This design was run with modified .lib files in place of the original ASAP7 PDK's. Gate delays, capacitances and power were changed (see the excerpt below), so these are not the results of the original ASAP7. The PDK's .lef, .gds and wire RC files are unchanged.

File: src/rtl/dmem_pkg.sv
// Shared types for the data-memory arbiter: access sizes, sequencer states and the latched transaction.
package dmem_pkg;

    typedef enum logic [1:0] {
        SZ_BYTE = 2'd0,
        SZ_HALF = 2'd1,
        SZ_WORD = 2'd2,
        SZ_ILL  = 2'd3
    } size_e;

    typedef enum logic [1:0] {
        IDLE   = 2'd0,
        ACCESS = 2'd1,
        MERGE  = 2'd2,
        DONE   = 2'd3
    } state_e;

    typedef struct packed {
        logic        owner;
        logic        we;
        size_e       size;
        logic        uns;
        logic [31:0] addr;
        logic [31:0] wdata;
        logic        err;
    } txn_t;

    // Misaligned, illegal-size or out-of-range accesses never reach memory.
    function automatic logic access_err(input size_e size, input logic [31:0] addr,
                                        input logic [31:0] limit);
        logic e;
        e = (addr >= limit);
        case (size)
            SZ_HALF: e = e | addr[0];
            SZ_WORD: e = e | (addr[1:0] != 2'b00);
            SZ_ILL:  e = 1'b1;
            default: e = e;
        endcase
        return e;
    endfunction

endpackage

File: src/rtl/dmem_lane.sv
// Sub-word lane handling: extract/extend a byte or half from a word, and merge store data into a word.
module dmem_lane
    import dmem_pkg::*;
(
    input  logic [31:0] word,
    input  logic [1:0]  addr,
    input  size_e       size,
    input  logic        uns,
    input  logic [31:0] wdata,
    output logic [31:0] ext,
    output logic [31:0] merged
);

    logic [7:0]  byte_v;
    logic [15:0] half_v;

    always_comb begin
        byte_v = word[{addr, 3'b000} +: 8];
        half_v = word[{addr[1], 4'b0000} +: 16];
        case (size)
            SZ_BYTE: ext = {{24{byte_v[7] & ~uns}}, byte_v};
            SZ_HALF: ext = {{16{half_v[15] & ~uns}}, half_v};
            default: ext = word;
        endcase
    end

    always_comb begin
        merged = word;
        case (size)
            SZ_BYTE: merged[{addr, 3'b000} +: 8]      = wdata[7:0];
            SZ_HALF: merged[{addr[1], 4'b0000} +: 16] = wdata[15:0];
            default: merged = wdata;
        endcase
    end

endmodule

File: src/rtl/dmem_arbiter.sv
// Round-robin arbiter and load/store sequencer sharing one data-memory port between CPU (p0) and debug (p1).
module dmem_arbiter
    import dmem_pkg::*;
#(
    parameter int MEM_WORDS = 1024
) (
    input  logic        clk,
    input  logic        rst_n,
    input  logic        p0_req,
    input  logic        p0_we,
    input  logic [1:0]  p0_size,
    input  logic        p0_uns,
    input  logic [31:0] p0_addr,
    input  logic [31:0] p0_wdata,
    output logic        p0_gnt,
    output logic        p0_rvalid,
    output logic [31:0] p0_rdata,
    output logic        p0_err,
    input  logic        p1_req,
    input  logic        p1_we,
    input  logic [1:0]  p1_size,
    input  logic        p1_uns,
    input  logic [31:0] p1_addr,
    input  logic [31:0] p1_wdata,
    output logic        p1_gnt,
    output logic        p1_rvalid,
    output logic [31:0] p1_rdata,
    output logic        p1_err,
    output logic        mem_we,
    output logic [31:0] mem_addr,
    output logic [31:0] mem_wdata,
    input  logic [31:0] mem_rdata
);

    localparam logic [31:0] MEM_BYTES = 32'(MEM_WORDS * 4);

    state_e      state, next_state;
    txn_t        txn, new_txn;
    logic        last_gnt, sel, accept;
    logic [31:0] old_word, lane_word, lane_ext, lane_merged, resp_data;

    always_comb begin
        sel = (p0_req && p1_req) ? ~last_gnt : p1_req;
        accept = rst_n && (state == IDLE) && (p0_req || p1_req);
        p0_gnt = accept && !sel;
        p1_gnt = accept && sel;

        new_txn       = '0;
        new_txn.owner = sel;
        new_txn.we    = sel ? p1_we    : p0_we;
        new_txn.size  = size_e'(sel ? p1_size : p0_size);
        new_txn.uns   = sel ? p1_uns   : p0_uns;
        new_txn.addr  = sel ? p1_addr  : p0_addr;
        new_txn.wdata = sel ? p1_wdata : p0_wdata;
        new_txn.err   = access_err(new_txn.size, new_txn.addr, MEM_BYTES);
    end

    always_ff @(posedge clk) begin
        if (!rst_n) state <= IDLE;
        else        state <= next_state;
    end

    always_comb begin
        next_state = state;
        case (state)
            IDLE:    if (p0_req || p1_req) next_state = ACCESS;
            ACCESS:  next_state = (!txn.err && txn.we && txn.size != SZ_WORD) ? MERGE : DONE;
            MERGE:   next_state = DONE;
            default: next_state = IDLE;
        endcase
    end

    // Gated by rst_n so a reset landing in MERGE suppresses the write in that same cycle.
    always_comb begin
        mem_we    = 1'b0;
        mem_addr  = '0;
        mem_wdata = '0;
        if (rst_n) begin
            case (state)
                ACCESS: begin
                    mem_addr = {txn.addr[31:2], 2'b00};
                    if (!txn.err && txn.we && txn.size == SZ_WORD) begin
                        mem_we    = 1'b1;
                        mem_wdata = txn.wdata;
                    end
                end
                MERGE: begin
                    mem_addr  = {txn.addr[31:2], 2'b00};
                    mem_we    = 1'b1;
                    mem_wdata = lane_merged;
                end
                default: ;
            endcase
        end
    end

    assign lane_word = (state == MERGE) ? old_word : mem_rdata;

    dmem_lane u_lane (
        .word   (lane_word),
        .addr   (txn.addr[1:0]),
        .size   (txn.size),
        .uns    (txn.uns),
        .wdata  (txn.wdata),
        .ext    (lane_ext),
        .merged (lane_merged)
    );

    always_ff @(posedge clk) begin
        if (!rst_n) begin
            txn      <= '0;
            last_gnt <= 1'b1;
            old_word <= '0;
        end else begin
            if (accept) begin
                txn      <= new_txn;
                last_gnt <= sel;
            end
            if (state == ACCESS && next_state == MERGE) old_word <= mem_rdata;
        end
    end

    assign resp_data = (!txn.we && !txn.err) ? lane_ext : '0;

    // Response registers load on the edge entering DONE so rvalid is high exactly during DONE.
    always_ff @(posedge clk) begin
        if (!rst_n) begin
            p0_rvalid <= 1'b0;
            p0_err    <= 1'b0;
            p0_rdata  <= '0;
            p1_rvalid <= 1'b0;
            p1_err    <= 1'b0;
            p1_rdata  <= '0;
        end else begin
            p0_rvalid <= 1'b0;
            p0_err    <= 1'b0;
            p1_rvalid <= 1'b0;
            p1_err    <= 1'b0;
            if (next_state == DONE) begin
                if (txn.owner) begin
                    p1_rvalid <= 1'b1;
                    p1_err    <= txn.err;
                    p1_rdata  <= resp_data;
                end else begin
                    p0_rvalid <= 1'b1;
                    p0_err    <= txn.err;
                    p0_rdata  <= resp_data;
                end
            end
        end
    end

endmodule

File: config.mk
export PLATFORM = asap7
export DESIGN_NAME = dmem_arbiter
export DESIGN_NICKNAME = d
export VERILOG_FILES = /design/src/rtl/dmem_pkg.sv /design/src/rtl/dmem_lane.sv /design/src/rtl/dmem_arbiter.sv
export SDC_FILE = /design/constraint.sdc
export NUM_CORES = 1
export LEC_CHECK = 0
export BUFFER_PORTS_ARGS = -buffer_cell BUFx2_ASAP7_75t_R
export CAP_MARGIN = 30
export CORE_ASPECT_RATIO = 1.75
export CORE_MARGIN = 0.75
export CORE_UTILIZATION = 25
export CORNER = TC
export DETAILED_ROUTE_END_ITERATION = 10
export HOLD_SLACK_MARGIN = 15.0
export PLACE_DENSITY = 0.43
export SLEW_MARGIN = 25
export SYNTH_ARGS = -nofsm -noshare
export SYNTH_HDL_FRONTEND = slang
export SYNTH_HIERARCHICAL = 1
export SYNTH_MINIMUM_KEEP_SIZE = 0
export SYNTH_SLANG_ARGS = --single-unit
export TC_NLDM_LIB_FILES = /design/modified/asap7sc7p5t_AO_RVT_TT_nldm_211120.lib /design/modified/asap7sc7p5t_INVBUF_RVT_TT_nldm_220122.lib /design/modified/asap7sc7p5t_OA_RVT_TT_nldm_211120.lib /design/modified/asap7sc7p5t_SIMPLE_RVT_TT_nldm_211120.lib /design/modified/asap7sc7p5t_SEQ_RVT_TT_nldm_220123.lib
File: constraint.sdc
# times in ps, capacitances in fF
create_clock -name clk -period 450 [get_ports clk]
set_input_delay 67.5 -clock clk [delete_from_list [all_inputs] [get_ports clk]]
set_output_delay 67.5 -clock clk [all_outputs]
set_load 2 [all_outputs]
File: asap7_excerpts/config.mk
# From asap7/config.mk (excerpt)
# A value set with ?= is a default, which the design's own settings replace.
export DONT_USE_CELLS          = *x1p*_ASAP7* *xp*_ASAP7*
export DONT_USE_CELLS          += SDF* ICG*
export IO_PLACER_H             ?= M4
export IO_PLACER_V             ?= M5
export MIN_ROUTING_LAYER       ?= M2
export MIN_CLK_ROUTING_LAYER   ?= M4
export MAX_ROUTING_LAYER       ?= M7
File: asap7_excerpts/tech.lef
# From asap7/lef/asap7_tech_1x_201209.lef (excerpt)
LAYER M1
  TYPE ROUTING ;
  DIRECTION VERTICAL ;
  PITCH 0.036 ;
  WIDTH 0.018 ;
END M1
LAYER M2
  TYPE ROUTING ;
  DIRECTION HORIZONTAL ;
  WIDTH 0.018 ;
  PITCH 0.045 0.036 ;
END M2
LAYER M3
  TYPE ROUTING ;
  DIRECTION VERTICAL ;
  PITCH 0.036 ;
  WIDTH 0.018 ;
END M3
LAYER M4
  TYPE ROUTING ;
  DIRECTION HORIZONTAL ;
  PITCH 0.048 ;
  WIDTH 0.024 ;
END M4
LAYER M5
  TYPE ROUTING ;
  DIRECTION VERTICAL ;
  PITCH 0.048 ;
  WIDTH 0.024 ;
END M5
LAYER M6
  TYPE ROUTING ;
  DIRECTION HORIZONTAL ;
  PITCH 0.064 ;
  WIDTH 0.032 ;
END M6
LAYER M7
  TYPE ROUTING ;
  DIRECTION VERTICAL ;
  PITCH 0.064 ;
  WIDTH 0.032 ;
  TYPE ROUTING ;
  DIRECTION VERTICAL ;
END M7
# From asap7/lef/asap7sc7p5t_28_R_1x_220121a.lef (excerpt)
SITE asap7sc7p5t
  CLASS CORE ;
  SIZE 0.054 BY 0.270 ;
END asap7sc7p5t
File: asap7_excerpts/setRC.tcl
# From asap7/setRC.tcl (excerpt)
# kohm/um and fF/um, for estimates until the routed wires are extracted.
set_layer_rc -layer M2 -resistance 4.62311E-02 -capacitance 1.84542E-01
set_layer_rc -layer M3 -resistance 3.63251E-02 -capacitance 1.53955E-01
set_layer_rc -layer M4 -resistance 2.03083E-02 -capacitance 1.89434E-01
set_layer_rc -layer M5 -resistance 1.93005E-02 -capacitance 1.71593E-01
set_layer_rc -layer M6 -resistance 1.18619E-02 -capacitance 1.76146E-01
set_layer_rc -layer M7 -resistance 1.25311E-02 -capacitance 1.47030E-01
set_wire_rc -signal -resistance 3.23151E-02 -capacitance 1.73323E-01
set_wire_rc -clock -resistance 5.13971E-02 -capacitance 1.44549E-01
File: asap7_excerpts/modified/cells.lib
/* modified .lib: these are not the original PDK's values */
/* An excerpt, not the whole library; the values are the modified ones that the flow read. It holds,
   for a selection of cell families, the type with the most instances after synthesis of run 1. It
   also covers part of the worst setup path after synthesis of run 1. Some of that path's arcs have
   their delay table, with only the index points near the path's slews and loads. Of an arc's
   conditions, only those that set its delay on the path are kept. Further tables are examples, with
   their first few index points only. Units and nominal conditions, the same in each file, are given
   once. Other cells, attributes and tables are omitted. */
/* /design/modified/asap7sc7p5t_AO_RVT_TT_nldm_211120.lib (modified) */
library (asap7sc7p5t_AO_RVT_TT_nldm_211120) {
  delay_model : table_lookup;
  capacitive_load_unit (1,ff);
  leakage_power_unit : "1pW";
  time_unit : "1ps";
  voltage_unit : "1V";
  input_threshold_pct_fall : 50;
  input_threshold_pct_rise : 50;
  nom_voltage : 0.7;
  output_threshold_pct_fall : 50;
  output_threshold_pct_rise : 50;
  slew_lower_threshold_pct_fall : 10;
  slew_lower_threshold_pct_rise : 10;
  slew_upper_threshold_pct_fall : 90;
  slew_upper_threshold_pct_rise : 90;
  lu_table_template (delay_template_7x7_x1) {
    variable_1 : input_net_transition;
    variable_2 : total_output_net_capacitance;
  }
  power_lut_template (power_template_7x7_x1) {
    variable_1 : input_transition_time;
    variable_2 : total_output_net_capacitance;
  }
  cell (AO21x1_ASAP7_75t_R) {
    area : 0.08748;
    leakage_power () {
      value : 105.56;
    }
    pin (Y) {
      direction : output;
      function : "(A1 * A2) + (B)";
      max_capacitance : 46.08;
      timing () {
        related_pin : "A2";
        timing_sense : positive_unate;
        timing_type : combinational;
        cell_rise (delay_template_7x7_x1) {
          index_1 ("20, 40");
          index_2 ("2.88, 5.76, 11.52");
          values ( \
            "21.9875, 30.2687, 46.6729", \
            "25.0489, 33.3864, 49.801" \
          );
        }
      }
      internal_power () {
        related_pin : "B";
        when : "(!A1 * !A2)";
        rise_power (power_template_7x7_x1) {
          index_1 ("5, 10");
          index_2 ("0.72, 1.44");
          values ( \
            "0.0980398, 0.101972", \
            "0.0940046, 0.0977149" \
          );
        }
      }
    }
    pin (A1) {
      direction : input;
      capacitance : 0.472621;
    }
    pin (A2) {
      direction : input;
      capacitance : 0.484517;
    }
    pin (B) {
      direction : input;
      capacitance : 0.485126;
    }
  }
}
/* /design/modified/asap7sc7p5t_INVBUF_RVT_TT_nldm_220122.lib (modified) */
library (asap7sc7p5t_INVBUF_RVT_TT_nldm_211120) {
  lu_table_template (delay_template_7x7_x1) {
    variable_1 : input_net_transition;
    variable_2 : total_output_net_capacitance;
  }
  cell (BUFx2_ASAP7_75t_R) {
    area : 0.0729;
    leakage_power () {
      value : 102.319;
    }
    pin (Y) {
      direction : output;
      function : "A";
      max_capacitance : 92.16;
    }
    pin (A) {
      direction : input;
      capacitance : 0.641135;
    }
  }
  cell (BUFx6f_ASAP7_75t_R) {
    area : 0.1458;
    pin (Y) {
      direction : output;
      function : "A";
      max_capacitance : 184.32;
      timing () {
        related_pin : "A";
        timing_sense : positive_unate;
        timing_type : combinational;
        cell_fall (delay_template_7x7_x1) {
          index_1 ("20, 40");
          index_2 ("11.52, 23.04, 46.08");
          values ( \
            "20.98, 26.1432, 36.0035", \
            "25.7958, 31.0014, 40.8487" \
          );
        }
      }
    }
    pin (A) {
      direction : input;
      capacitance : 1.44344;
    }
  }
  cell (INVx1_ASAP7_75t_R) {
    area : 0.04374;
    leakage_power () {
      value : 35.8112;
    }
    pin (Y) {
      direction : output;
      function : "!A";
      max_capacitance : 46.08;
      timing () {
        related_pin : "A";
        timing_sense : negative_unate;
        timing_type : combinational;
        cell_rise (delay_template_7x7_x1) {
          index_1 ("5, 10, 20");
          index_2 ("0.72, 1.44");
          values ( \
            "5.38758, 7.67618", \
            "6.7855, 9.0604", \
            "9.0427, 11.9095" \
          );
        }
      }
    }
    pin (A) {
      direction : input;
      capacitance : 0.613729;
    }
  }
}
/* /design/modified/asap7sc7p5t_OA_RVT_TT_nldm_211120.lib (modified) */
library (asap7sc7p5t_OA_RVT_TT_nldm_211120) {
  lu_table_template (delay_template_7x7_x1) {
    variable_1 : input_net_transition;
    variable_2 : total_output_net_capacitance;
  }
  power_lut_template (power_template_7x7_x1) {
    variable_1 : input_transition_time;
    variable_2 : total_output_net_capacitance;
  }
  cell (OA211x2_ASAP7_75t_R) {
    area : 0.11664;
    leakage_power () {
      value : 96.6521;
    }
    pin (Y) {
      direction : output;
      function : "(A1 * B * C) + (A2 * B * C)";
      max_capacitance : 92.16;
      timing () {
        related_pin : "B";
        timing_sense : positive_unate;
        timing_type : combinational;
        when : "(A1 * A2 * C)";
        cell_fall (delay_template_7x7_x1) {
          index_1 ("10, 20, 40");
          index_2 ("1.44, 2.88");
          values ( \
            "37.9405, 42.1044", \
            "41.3399, 45.4838", \
            "49.1596, 53.2487" \
          );
        }
      }
      internal_power () {
        related_pin : "C";
        when : "(!A1 * A2 * B)";
        rise_power (power_template_7x7_x1) {
          index_1 ("5, 10");
          index_2 ("1.44, 2.88");
          values ( \
            "0.189749, 0.195982", \
            "0.187762, 0.194135" \
          );
        }
      }
    }
    pin (A1) {
      direction : input;
      capacitance : 0.483211;
    }
    pin (A2) {
      direction : input;
      capacitance : 0.511739;
    }
    pin (B) {
      direction : input;
      capacitance : 0.389874;
    }
    pin (C) {
      direction : input;
      capacitance : 0.400409;
    }
  }
}
/* /design/modified/asap7sc7p5t_SIMPLE_RVT_TT_nldm_211120.lib (modified) */
library (asap7sc7p5t_SIMPLE_RVT_TT_nldm_211120) {
  lu_table_template (delay_template_7x7_x1) {
    variable_1 : input_net_transition;
    variable_2 : total_output_net_capacitance;
  }
  cell (AND2x2_ASAP7_75t_R) {
    area : 0.08748;
    leakage_power () {
      value : 140.799;
    }
    pin (Y) {
      direction : output;
      function : "(A * B)";
      max_capacitance : 92.16;
    }
    pin (A) {
      direction : input;
      capacitance : 0.420494;
    }
    pin (B) {
      direction : input;
      capacitance : 0.4579;
    }
  }
  cell (AND3x1_ASAP7_75t_R) {
    area : 0.08748;
    pin (Y) {
      direction : output;
      function : "(A * B * C)";
      max_capacitance : 46.08;
      timing () {
        related_pin : "C";
        timing_sense : positive_unate;
        timing_type : combinational;
        cell_rise (delay_template_7x7_x1) {
          index_1 ("5, 10, 20");
          index_2 ("0.72, 1.44, 2.88");
          values ( \
            "16.5441, 19.2057, 23.7988", \
            "17.2419, 19.899, 24.4863", \
            "18.4854, 21.1355, 25.7118" \
          );
        }
      }
    }
    pin (A) {
      direction : input;
      capacitance : 0.513087;
    }
    pin (B) {
      direction : input;
      capacitance : 0.481123;
    }
    pin (C) {
      direction : input;
      capacitance : 0.480492;
    }
  }
  cell (NAND2x1_ASAP7_75t_R) {
    area : 0.08748;
    leakage_power () {
      value : 83.0243;
    }
    pin (Y) {
      direction : output;
      function : "(!A) + (!B)";
      max_capacitance : 46.08;
      timing () {
        related_pin : "B";
        timing_sense : negative_unate;
        timing_type : combinational;
        cell_rise (delay_template_7x7_x1) {
          index_1 ("20, 40, 80");
          index_2 ("1.44, 2.88, 5.76");
          values ( \
            "17.4511, 23.5576, 35.5164", \
            "23.4128, 31.0816, 43.4888", \
            "31.9244, 42.3134, 58.1178" \
          );
        }
      }
    }
    pin (A) {
      direction : input;
      capacitance : 1.17832;
    }
    pin (B) {
      direction : input;
      capacitance : 1.17849;
    }
  }
  cell (NOR2x1_ASAP7_75t_R) {
    area : 0.08748;
    leakage_power () {
      value : 77.139;
    }
    pin (Y) {
      direction : output;
      function : "(!A * !B)";
      max_capacitance : 46.08;
      timing () {
        related_pin : "A";
        timing_sense : negative_unate;
        timing_type : combinational;
        cell_rise (delay_template_7x7_x1) {
          index_1 ("5, 10, 20");
          index_2 ("0.72, 1.44, 2.88");
          values ( \
            "10.0658, 13.1087, 19.1032", \
            "11.6966, 14.7635, 20.7891", \
            "14.2857, 17.6984, 23.7564" \
          );
        }
      }
    }
    pin (A) {
      direction : input;
      capacitance : 1.09148;
    }
    pin (B) {
      direction : input;
      capacitance : 1.10873;
    }
  }
  cell (OR4x1_ASAP7_75t_R) {
    area : 0.10206;
    leakage_power () {
      value : 48.8548;
    }
    pin (Y) {
      direction : output;
      function : "(A) + (B) + (C) + (D)";
      max_capacitance : 46.08;
      timing () {
        related_pin : "D";
        timing_sense : positive_unate;
        timing_type : combinational;
        cell_fall (delay_template_7x7_x1) {
          index_1 ("10, 20");
          index_2 ("1.44, 2.88");
          values ( \
            "44.2474, 51.2411", \
            "46.2458, 53.2388" \
          );
        }
      }
    }
    pin (A) {
      direction : input;
      capacitance : 0.780989;
    }
    pin (B) {
      direction : input;
      capacitance : 0.72293;
    }
    pin (C) {
      direction : input;
      capacitance : 0.717588;
    }
    pin (D) {
      direction : input;
      capacitance : 0.743074;
    }
  }
  cell (TIELOx1_ASAP7_75t_R) {
    area : 0.04374;
    leakage_power () {
      value : 0.894019;
    }
    pin (L) {
      direction : output;
      function : "0";
    }
  }
}
/* /design/modified/asap7sc7p5t_SEQ_RVT_TT_nldm_220123.lib (modified) */
library (asap7sc7p5t_SEQ_RVT_TT_nldm_220123) {
  lu_table_template (delay_template_7x7) {
    variable_1 : input_net_transition;
    variable_2 : total_output_net_capacitance;
  }
  power_lut_template (passive_power_template_7x1) {
    variable_1 : input_transition_time;
  }
  cell (DFFHQNx1_ASAP7_75t_R) {
    area : 0.2916;
    leakage_power () {
      value : 110.274;
    }
    pin (QN) {
      direction : output;
      function : "IQN";
      max_capacitance : 46.08;
      timing () {
        related_pin : "CLK";
        timing_sense : non_unate;
        timing_type : rising_edge;
        cell_fall (delay_template_7x7) {
          index_1 ("5, 10");
          index_2 ("5.76, 11.52, 23.04");
          values ( \
            "71.3712, 92.0028, 130.155", \
            "73.1098, 93.7363, 131.906" \
          );
        }
      }
    }
    pin (CLK) {
      direction : input;
      capacitance : 0.465241;
      internal_power () {
        when : "(!D * !QN)";
        fall_power (passive_power_template_7x1) {
          index_1 ("5, 10");
          values ( \
            "0.395948, 0.393579" \
          );
        }
      }
    }
    pin (D) {
      direction : input;
      capacitance : 0.547646;
    }
    ff (IQN,IQNN) {
      clocked_on : "CLK";
      next_state : "!D";
    }
  }
}
(results with the modified .lib)
# Yosys cells after proc, flatten, opt, wreduce, memory -nomap -nowiden
# Cells that the tools add are included.
dict set report classes {
  n_addsub 2
  magnitude_cmp 1
  n_eq_ne 10
  n_shift 6
  muxes 26
  bitwise_logic 9
  n_reduce_logical 23
}
# operator n
set op_table {}
lappend op_table {{32-bit 2-to-1 mux} 8}
lappend op_table {{32-bit one-hot mux with 2 select lines} 3}
lappend op_table {{32-bit bitwise mux} 2}
lappend op_table {{32-bit by 13-bit >= comparator with 1-bit output, second input constant} 1}
lappend op_table {{16-bit by 7-bit variable shift with 32-bit output, first input constant} 1}
lappend op_table {{8-bit by 7-bit variable shift with 32-bit output, first input constant} 1}
lappend op_table {{16-bit by 7-bit indexed part select with 32-bit output} 1}
lappend op_table {{32-bit by 6-bit indexed part select with 16-bit output} 1}
lappend op_table {{32-bit by 6-bit indexed part select with 8-bit output} 1}
lappend op_table {{8-bit by 7-bit indexed part select with 32-bit output} 1}
lappend op_table {{5-bit negator with 7-bit output} 2}
lappend op_table {{2-bit equality test, second input constant} 6}
lappend op_table {{1-bit logical AND} 10}
lappend op_table {{1-bit 2-to-1 mux} 8}
lappend op_table {{2-bit by 1-bit equality test with 1-bit output, second input constant} 3}
lappend op_table {{2-bit one-hot mux with 3 select lines} 1}
lappend op_table {{2-bit AND reduction} 3}
lappend op_table {{1-bit NOT} 5}
lappend op_table {{2-bit logical NOT} 2}
lappend op_table {{2-bit 2-to-1 mux} 2}
lappend op_table {{1-bit logical NOT} 3}
lappend op_table {{1-bit one-hot mux with 3 select lines} 1}
lappend op_table {{3-bit AND reduction} 1}
lappend op_table {{3-bit OR reduction} 1}
lappend op_table {{7 further kinds} 9}
dict set report totals {
  regBits 173
  elab_cells 93
}

# Longest topological paths before layout
# Gate-level depths: netlist of run 1.
dict set report depth {
  depth_word 8
  ltp_mapped 14
  ltp_nobuf 10
}

# Cells and area by module
# The synthesis of run 1 kept the hierarchy.
# mod n_inst cells_per_inst area_per_inst_um2
set by_module_without_submodules {}
lappend by_module_without_submodules {dmem_arbiter 1 1121 132.605}
lappend by_module_without_submodules {dmem_lane 1 255 27.556}

# Least setup slack after synthesis of run 1
# Ideal clock, no wire load.
dict set report synth_path {
  kind {register to register}
  start {register state[0]}
  end {register p0_rdata[20]}
  setup_ps 20.1
  t_arrival_ps 396.1
  required_time_ps 429.9
  setup_slack_ps 33.8
  stages_incl_launch_ff 13
  n_path_buf 4
  period_less_slack_ps 416.2
  cell_sequence {DFFHQNx1 > NAND2x1 > BUFx2 > BUFx2 > AO21x1 > NAND2x1 > OA211x2 > OR4x1 > BUFx6f > BUFx12f > NAND3x2 > AND3x1 > OA211x2}
}
dict set report synth_between {
  elab_chain_len 6
  word_cells_on_any_way 14
  cone_classes {eq/ne: 3; shift: 2; mux: 5; bitwise: 2; reduce/logical: 2}
}
# item line_no
set synth_rtl {}
lappend synth_rtl {{start, declared} dmem_arbiter.sv:37} ;# state_e state, next_state;
lappend synth_rtl {{start signal, assigned} dmem_arbiter.sv:60} ;# else state <= next_state;
lappend synth_rtl {{2-bit equality test (*)} dmem_arbiter.sv:97} ;# assign lane_word = (state == MERGE) ? old_word : mem_rdata;
lappend synth_rtl {{32-bit 2-to-1 mux (*)} dmem_arbiter.sv:97}
lappend synth_rtl {{via lane_word[31]} dmem_arbiter.sv:40} ;# logic [31:0] old_word, lane_word, lane_ext, lane_merged, resp_data;
lappend synth_rtl {{32-bit by 6-bit indexed part select with 16-bit output or 32-bit by 6-bit indexed part select with 8-bit output (tied branches)} {dmem_lane.sv:19, dmem_lane.sv:18}}
lappend synth_rtl {{1-bit bitwise AND (on tied branches)} {dmem_lane.sv:22, dmem_lane.sv:21}}
lappend synth_rtl {{32-bit one-hot mux with 2 select lines (*)} dmem_lane.sv:20} ;# case (size)
lappend synth_rtl {{via lane_ext[20]} dmem_arbiter.sv:40}
lappend synth_rtl {{32-bit 2-to-1 mux (*)} dmem_arbiter.sv:123} ;# assign resp_data = (!txn.we && !txn.err) ? lane_ext : '0;
lappend synth_rtl {{end signal, assigned} dmem_arbiter.sv:147} ;# p0_rdata <= resp_data;
lappend synth_rtl {{end, declared} dmem_arbiter.sv:17} ;# output logic [31:0] p0_rdata,
# The timed path passes the listed nets; every way through them passes the cells marked *.
# A chain may end at the register's enable or synchronous reset.

# Final worst setup path of run 1
dict set report layout_path {
  start {register state[1]}
  end {output mem_wdata[10]}
}
dict set report layout_between {
  elab_chain_len 6
  word_cells_on_any_way 8
  cone_classes {eq/ne: 2; mux: 6}
}
# item line_no
set layout_rtl {}
lappend layout_rtl {{2-bit equality test (*)} dmem_arbiter.sv:97}
lappend layout_rtl {{32-bit 2-to-1 mux (*)} dmem_arbiter.sv:97}
lappend layout_rtl {{via lane_word[10]} dmem_arbiter.sv:40}
lappend layout_rtl {{32-bit bitwise mux (on tied branches)} {dmem_lane.sv:31, dmem_lane.sv:30}}
lappend layout_rtl {{32-bit one-hot mux with 2 select lines (*)} dmem_lane.sv:29} ;# case (size)
lappend layout_rtl {{via lane_merged[10]} dmem_arbiter.sv:40}
lappend layout_rtl {{32-bit one-hot mux with 2 select lines (*)} dmem_arbiter.sv:79} ;# case (state)
lappend layout_rtl {{32-bit 2-to-1 mux (*)} dmem_arbiter.sv:78} ;# if (rst_n) begin
lappend layout_rtl {{end, declared} dmem_arbiter.sv:31} ;# output logic [31:0] mem_wdata,
# Marks and branches as above.

# The excerpt's cells in the synthesized netlist of run 1
# lib_cell n area_um2
set synth_cells_by_type {}
lappend synth_cells_by_type {AO21x1 255 22.307}
lappend synth_cells_by_type {DFFHQNx1 173 50.447}
lappend synth_cells_by_type {OA211x2 146 17.029}
lappend synth_cells_by_type {INVx1 139 6.080}
lappend synth_cells_by_type {BUFx2 137 9.987}
lappend synth_cells_by_type {AND2x2 132 11.547}
lappend synth_cells_by_type {NAND2x1 101 8.835}
lappend synth_cells_by_type {AND3x1 96 8.398}
lappend synth_cells_by_type {NOR2x1 44 3.849}
lappend synth_cells_by_type {OR4x1 7 0.714}
lappend synth_cells_by_type {BUFx6f 3 0.437}
lappend synth_cells_by_type {TIELOx1 1 0.044}
lappend synth_cells_by_type {{other types (21)} 142 20.485}
lappend synth_cells_by_type {total 1376 160.161}

# Worst setup path after synthesis of run 1, arc by arc
# Ideal clock, no wire load.
dict set report synth_launch {
  kind {register to register}
  launch_clock_arrival_ps 0.0
}
# lib_cell pins edges in_slew_ps load_cap_fF cell_delay_ps
set synth_path_arcs {}
lappend synth_path_arcs {DFFHQNx1 CLK->QN rise->fall 0.0 6.14 71.0}
lappend synth_path_arcs {NAND2x1 B->Y fall->rise 55.5 3.06 36.3}
lappend synth_path_arcs {BUFx2 A->Y rise->rise 42.2 8.28 32.8}
lappend synth_path_arcs {BUFx2 A->Y rise->rise 31.0 9.84 32.9}
lappend synth_path_arcs {AO21x1 A2->Y rise->rise 35.9 3.77 27.0}
lappend synth_path_arcs {NAND2x1 B->Y rise->fall 26.7 0.94 12.6}
lappend synth_path_arcs {OA211x2 B->Y fall->fall 14.4 0.74 37.4}
lappend synth_path_arcs {OR4x1 D->Y fall->fall 13.6 1.44 45.0}
lappend synth_path_arcs {BUFx6f A->Y fall->fall 20.4 11.94 21.3}
lappend synth_path_arcs {BUFx12f A->Y fall->fall 14.1 31.46 21.9}
lappend synth_path_arcs {NAND3x2 A->Y fall->rise 19.1 0.48 13.1}
lappend synth_path_arcs {AND3x1 C->Y rise->rise 19.0 1.02 19.5}
lappend synth_path_arcs {OA211x2 A2->Y rise->rise 11.0 0.55 25.4}
dict set report synth_path_end {
  t_arrival_ps 396.1
  required_time_ps 429.9
  setup_slack_ps 33.8
}

(results with the modified .lib)
==> results.yml, run 1 <==
power_and_ir_drop:
  p_sw_share_pct: 37.9
  total_leakage_power_nw: 126
  powerDensity_nw_per_um2: 7690
  netSwitchingPower_mw: 0.554
  worst_ir_drop_vdd_mv: 3.46
  p_total_mw: 1.46
  clkPwrFrac_pct: 34.6
  comb_power_share_pct: 37.3
  internal-power_mw: 0.906
  seq_power_share_pct: 28.1
yosys:
  synthCells: 1376
  seq_area_frac_synth_pct: 31.5
  syn_area_per_cell_um2: 0.116
  synth_cell_types: 33
  ys_ff_latch: 173
  synth_area_um2: 160
  yosysWarnings: 33
critical_path:
  start_kind: "flop"
  worst_setup_path_end_kind: "output pin"
  path_max_fanout: 6
  cp_cell_sequence: "INVx3 > NAND2x2 > BUFx6f > NOR2x1 > AO21x1 > OR3x1 > OA211x2 > OA22x2 > AO32x1 > AND2x2 > BUFx2"
  reg2reg_slack_ps: 72
  reg2reg_from: "state[1]"
  crit_start: "state[1]"
  arrival_ps: 371
  reg2reg_depth: 12
  slowest_stage: "DFFHQNx1"
  cp.required_ps: 383
  cp_slowest_stage_delay_ps: 63
  timing.rr.end: "p1_rdata[25]"
  criticalPathCategory: "reg2out"
place:
  port_buffers: 304
  gp_congestion: 0.580
  post-place-ws_ps: 51.4
  dp_hpwl_mm: 3.94
  place_area_um2: 181
floorplan:
  io_pins: 307
  row_count: 123
  die-width_um: 20.6
  core_area_um2: 635
  die_h_um: 35.0
  dieArea_um2: 722
  start_util_pct: 25.2
routing:
  totalWireLength_mm: 5.22
  via_per_inst: 7.26
  m3WireLength_mm: 2.56
  postRouteAntennaNets: 0
  drc: 0
  vias: 13464
  wl_m2_mm: 2.00
  routedWlPerCell_um: 2.81
  firstDrtPassIters: 4
  drtIter0Drc: 331
  dr_wl_m4_um: 437
sta:
  fin_skew_ps: 7.27
  slew_headroom_pct: 33.4
  fin_crit_sh_pct: 97.4
  worst_pin_slew_ps: 213
  setup_violations: 0
  clock.fmax_ghz: 2.28
  hold_viol: 0
  layout_setup_ws_ps: 11.8
  rsz0062_at_grt: "false"
  final.setup.tns_ps: 0
  drv_slew: 0
  period_minus_slack_ps: 438
clock_tree:
  cts_tree: "built"
  cts_inserted_buffers: 17
  path_clk_slew_ps: 12
  htreeDepth: 4
  clk_latency_ps: 68
  clkSinkCount: 173
  cts_root_buf: "BUFx8"
  ctsLongestPathBuffers: 2
min_path:
  hold_start: "p0_addr[13]"
  hp-class: "in2reg"
  min_to: "txn[46]"
  whs_path_depth: 3
global_route:
  grt_max_degree: 87
  overflow: 0
  grt_pass1_vias: 12219
  grt_pass1_wl_mm: 7.52
  track_usage_pct: 8.48
layout:
  layout_common_cells: "BUFx2, AO21x1, DFFHQNx1, OA211x2, INVx1"
  final_common_cell: "BUFx2"
  syn_to_final_growth_pct: 18.5
  antenna-diode-count: 0
  nNetsFinal: 1767
  postLayoutCellArea_um2: 190
  layout-drive-gt1-share_pct: 43.7
job:
  maxCapViolCount: 0
run_status:
  status: "complete, no violations"
-- worst max-delay path: cells and delay by family (launching register included) --
kind	cells	cell delay, ps
flip-flops	1	63
AO/OA/AOI/OAI	4	112
buffers and inverters	3	48
AND/OR/NAND/NOR	4	79
-- flip-flops by register name, indices dropped and copies added, names as in the netlist --
name,count
state,2
old_word,32
p1_err,1
last_gnt,1
txn,70
p1_rdata,32
p0_err,1
p1_rvalid,1
p0_rvalid,1
p0_rdata,32
-- cells by family after synthesis --
kind of cell / Yosys count / share of synthesized area [%]
AOI/OAI and AO/OA: 501 / 32.8
buffers and inverters: 287 / 11.2
DFF: 173 / 31.5
other: 1 / 0.0273
and+or+nand+nor: 414 / 24.5
-- power groups by stage --
stage,Clock (mW),Sequential (mW),Combinational [mW]
2_1_floorplan,0,0.417,0.445
5_1_grt,0.526,0.413,0.575
4_1_cts,0.513,0.411,0.547
6_report,0.505,0.411,0.544
3_5_place_dp,0,0.419,0.544
3_3_place_gp,0,0.419,0.543
-- metal layers --
metal,track usage [%],up-vias,share of wire (%)
M7,0,-,0
M6,0,0,0
M5,2.82,0,4.2
M4,3.21,142,8.4
M3,17.4,810,49
M2,17.9,7259,38
M1,-,5253,-
-- how the worst max path moves through the flow --
| stage | end | slack [ps] | depth (start not counted) |
|---|---|---|---|
| floorplan | p0_rdata[20] | 34 | 12 |
| global placement | p0_rdata[27] | 53 | 11 |
| detailed placement | p1_rdata[27] | 51 | 11 |
| CTS | mem_wdata[16] | 0.3 | 12 |
| global route | mem_wdata[19] | 0.1 | 12 |
| finish | mem_wdata[10] | 12 | 11 |
-- metrics by stage --
stage | hold WS, ps | util (%) | cells
2_1_floorplan | 61.3 | - | 1377
3_3_place_gp | 62.5 | 28.6 | 1818
3_5_place_dp | 62.4 | 28.6 | 1818
4_1_cts | 16.5 | 29.8 | 1850
5_1_grt | 22.0 | 29.9 | 1854
6_report | 26.8 | 29.9 | 1854
-- layout make-up --
cell class	count	area, µm²
inverters	142	6.27
multi-input cells	915	92.0
repair buffers	344	26.2
tie cells	2	0.0875
clock inverters	10	1.25
fillers	3125	445
well taps	246	7.17
flip-flops and latches	173	50.4
clock buffers	22	6.44
-- cells in the mapped netlist --
library cell | instances | area share (%)
AND4x1 | 3 | 0.19
INVx1 | 139 | 3.8
AO32x1 | 48 | 3.5
BUFx12f | 4 | 0.66
NAND3x2 | 10 | 1.8
DFFHQNx1 | 173 | 31
AND2x2 | 132 | 7.2
BUFx2 | 137 | 6.2
OR3x1 | 5 | 0.27
AO222x2 | 15 | 1.6
AO21x1 | 255 | 14
BUFx10 | 1 | 0.13
OR5x1 | 5 | 0.36
OR4x1 | 7 | 0.45
OAI21x1 | 2 | 0.15
NAND3x1 | 7 | 0.70
AND3x1 | 96 | 5.2
BUFx6f | 3 | 0.27
NOR2x1 | 44 | 2.4
TIELOx1 | 1 | 0.027
AO22x1 | 8 | 0.66
AO221x1 | 9 | 0.82
OA21x2 | 12 | 0.76
AO211x2 | 3 | 0.44
INVx3 | 1 | 0.046
OA22x2 | 2 | 0.18
OR2x2 | 2 | 0.11
OR2x6 | 1 | 0.11
INVx2 | 2 | 0.073
NAND2x1 | 101 | 5.5
AND5x1 | 1 | 0.073
OA211x2 | 146 | 11
AOI211x1 | 1 | 0.11
-- timing repair --
action	in CTS	in global routing
hold buffers	0	0
gates cloned	0	0
hold endpoints to repair	0	0
setup buffers	0	4
resized for setup	1	1
setup endpoints to repair	15	32
(Power assumes the default switching activity.)
==> run 2: changes to the inputs <==
Settings changed: CORE_ASPECT_RATIO 1.75 to unset, HOLD_SLACK_MARGIN 15.0 to 12.0.
(results with the modified .lib)
==> results.yml, run 2 (synthesized netlist as in run 1, its figures left out) <==
run_status:
  status: "complete, no violations"
sta:
  holdWs_ps: 26.8
  drv_slew: 0
  fin_crit_sh_pct: 96.4
  period_minus_slack_ps: 434
  layout_setup_ws_ps: 16.1
  slew_headroom_pct: 42.6
  hold_viol: 0
  final.setup.tns_ps: 0
  clock.fmax_ghz: 2.30
  fin_skew_ps: 5.73
  setup_violations: 0
  worst_pin_slew_ps: 184
  rsz0062_at_grt: "false"
critical_path:
  arrival_ps: 366
  worst_setup_path_end_kind: "output pin"
  cp.required_ps: 383
  start_kind: "flop"
  path_max_fanout: 9
  reg2reg_depth: 13
  criticalPathCategory: "reg2out"
min_path:
  hp-class: "in2reg"
  whs_path_depth: 3
layout:
  largest_reg_flops: 70
  nNetsFinal: 1764
  layout-drive-gt1-share_pct: 43.7
  syn_to_final_growth_pct: 18.3
  regMostFlops: "txn"
  final_common_cell: "BUFx2"
  postLayoutCellArea_um2: 189
  antenna-diode-count: 0
  layout_common_cells: "BUFx2, AO21x1, DFFHQNx1, OA211x2, INVx1"
place:
  post-place-ws_ps: 33.6
  place_area_um2: 181
  dp_hpwl_mm: 3.86
  port_buffers: 304
  gp_congestion: 0.550
power_and_ir_drop:
  powerDensity_nw_per_um2: 7810
  p_total_mw: 1.48
  total_leakage_power_nw: 126
  worst_ir_drop_vdd_mv: 3.68
clock_tree:
  clk_latency_ps: 67
  path_clk_slew_ps: 11
  cts_root_buf: "BUFx8"
  cts_tree: "built"
  clkSinkCount: 173
  ctsLongestPathBuffers: 2
  htreeDepth: 4
  cts_inserted_buffers: 17
floorplan:
  core_area_um2: 635
  io_pins: 307
  die_h_um: 26.8
  row_count: 93
  start_util_pct: 25.2
  dieArea_um2: 719
  die-width_um: 26.8
global_route:
  grt_max_degree: 110
  overflow: 0
  grt_pass1_vias: 12644
  track_usage_pct: 8.79
  grt_pass1_wl_mm: 7.75
routing:
  postRouteAntennaNets: 0
  vias: 13713
  routedWlPerCell_um: 2.90
  firstDrtPassIters: 4
  drtIter0Drc: 362
  drc: 0
  totalWireLength_mm: 5.33
  via_per_inst: 7.46
job:
  maxCapViolCount: 0
[run 2: cell count changes in the layout (fill, tap and decap cells not counted), sizes merged]
cell,previous run,this run
BUF,366,362
INV,150,151
[run 2: final timing paths]
kind,start,end,slack [ps]
setup / recovery,state[1],mem_wdata[10],16
hold / removal,p0_addr[16],txn[49],27
setup reg to reg,state[1],p1_rdata[30],42
hold reg to reg,txn[62],txn[62],63
[run 2: metrics by stage]
step | cells | utilization (%)
finish | 1838 | 29.8
global route | 1838 | 29.8
CTS | 1838 | 29.8
detailed placement | 1803 | 28.5
global placement | 1803 | 28.5
floorplan | 1377 | -
[run 2: timing repair]
item,in CTS,in global routing
cloned,0,0
setup buffers,3,0
gates resized for setup,0,2
hold buffers,0,0
setup endpoints to repair,6,9
[run 2: area by class of cell]
cell class | instances | area (µm²)
Tie cell | 2 | 0.0875
Fill cell | 3128 | 445
Tap cell | 233 | 6.79
Inverter | 142 | 6.27
Timing Repair Buffer | 341 | 25.9
Clock inverter | 11 | 1.68
Multi-Input combinational cell | 915 | 91.8
Clock buffer | 21 | 6.42
Sequential cell | 173 | 50.4
[run 2: worst max-delay path, cell delays in order, from the launching register on]
cell	delay (ps)
DFFHQNx1	59
INVx3	13
NAND2x2	14
BUFx6f	19
BUFx3	21
AO21x1	22
OR3x1	31
OA211x2	38
OA22x2	28
AO32x1	23
AND2x2	14
BUFx2	16
[run 2: where the power goes]
part	total [mW]	switching [mW]	internal [mW]	leakage, nW
sequential	0.410	0.0303	0.379	18.6
combinational	0.544	0.304	0.240	99.0
clock	0.526	0.235	0.291	8.76
[run 2: per-layer routing]
layer | GRT usage (%) | wire length (µm) | part of all wire [%] | up-vias
M4 | 2.96 | 392 | 7.4 | 229
M6 | 0 | 0 | 0 | 0
M5 | 3.10 | 247 | 4.6 | 0
M1 | - | - | - | 5247
M7 | 0 | 0 | 0 | -
M3 | 17.2 | 2510 | 47 | 796
M2 | 19.7 | 2170 | 41 | 7441
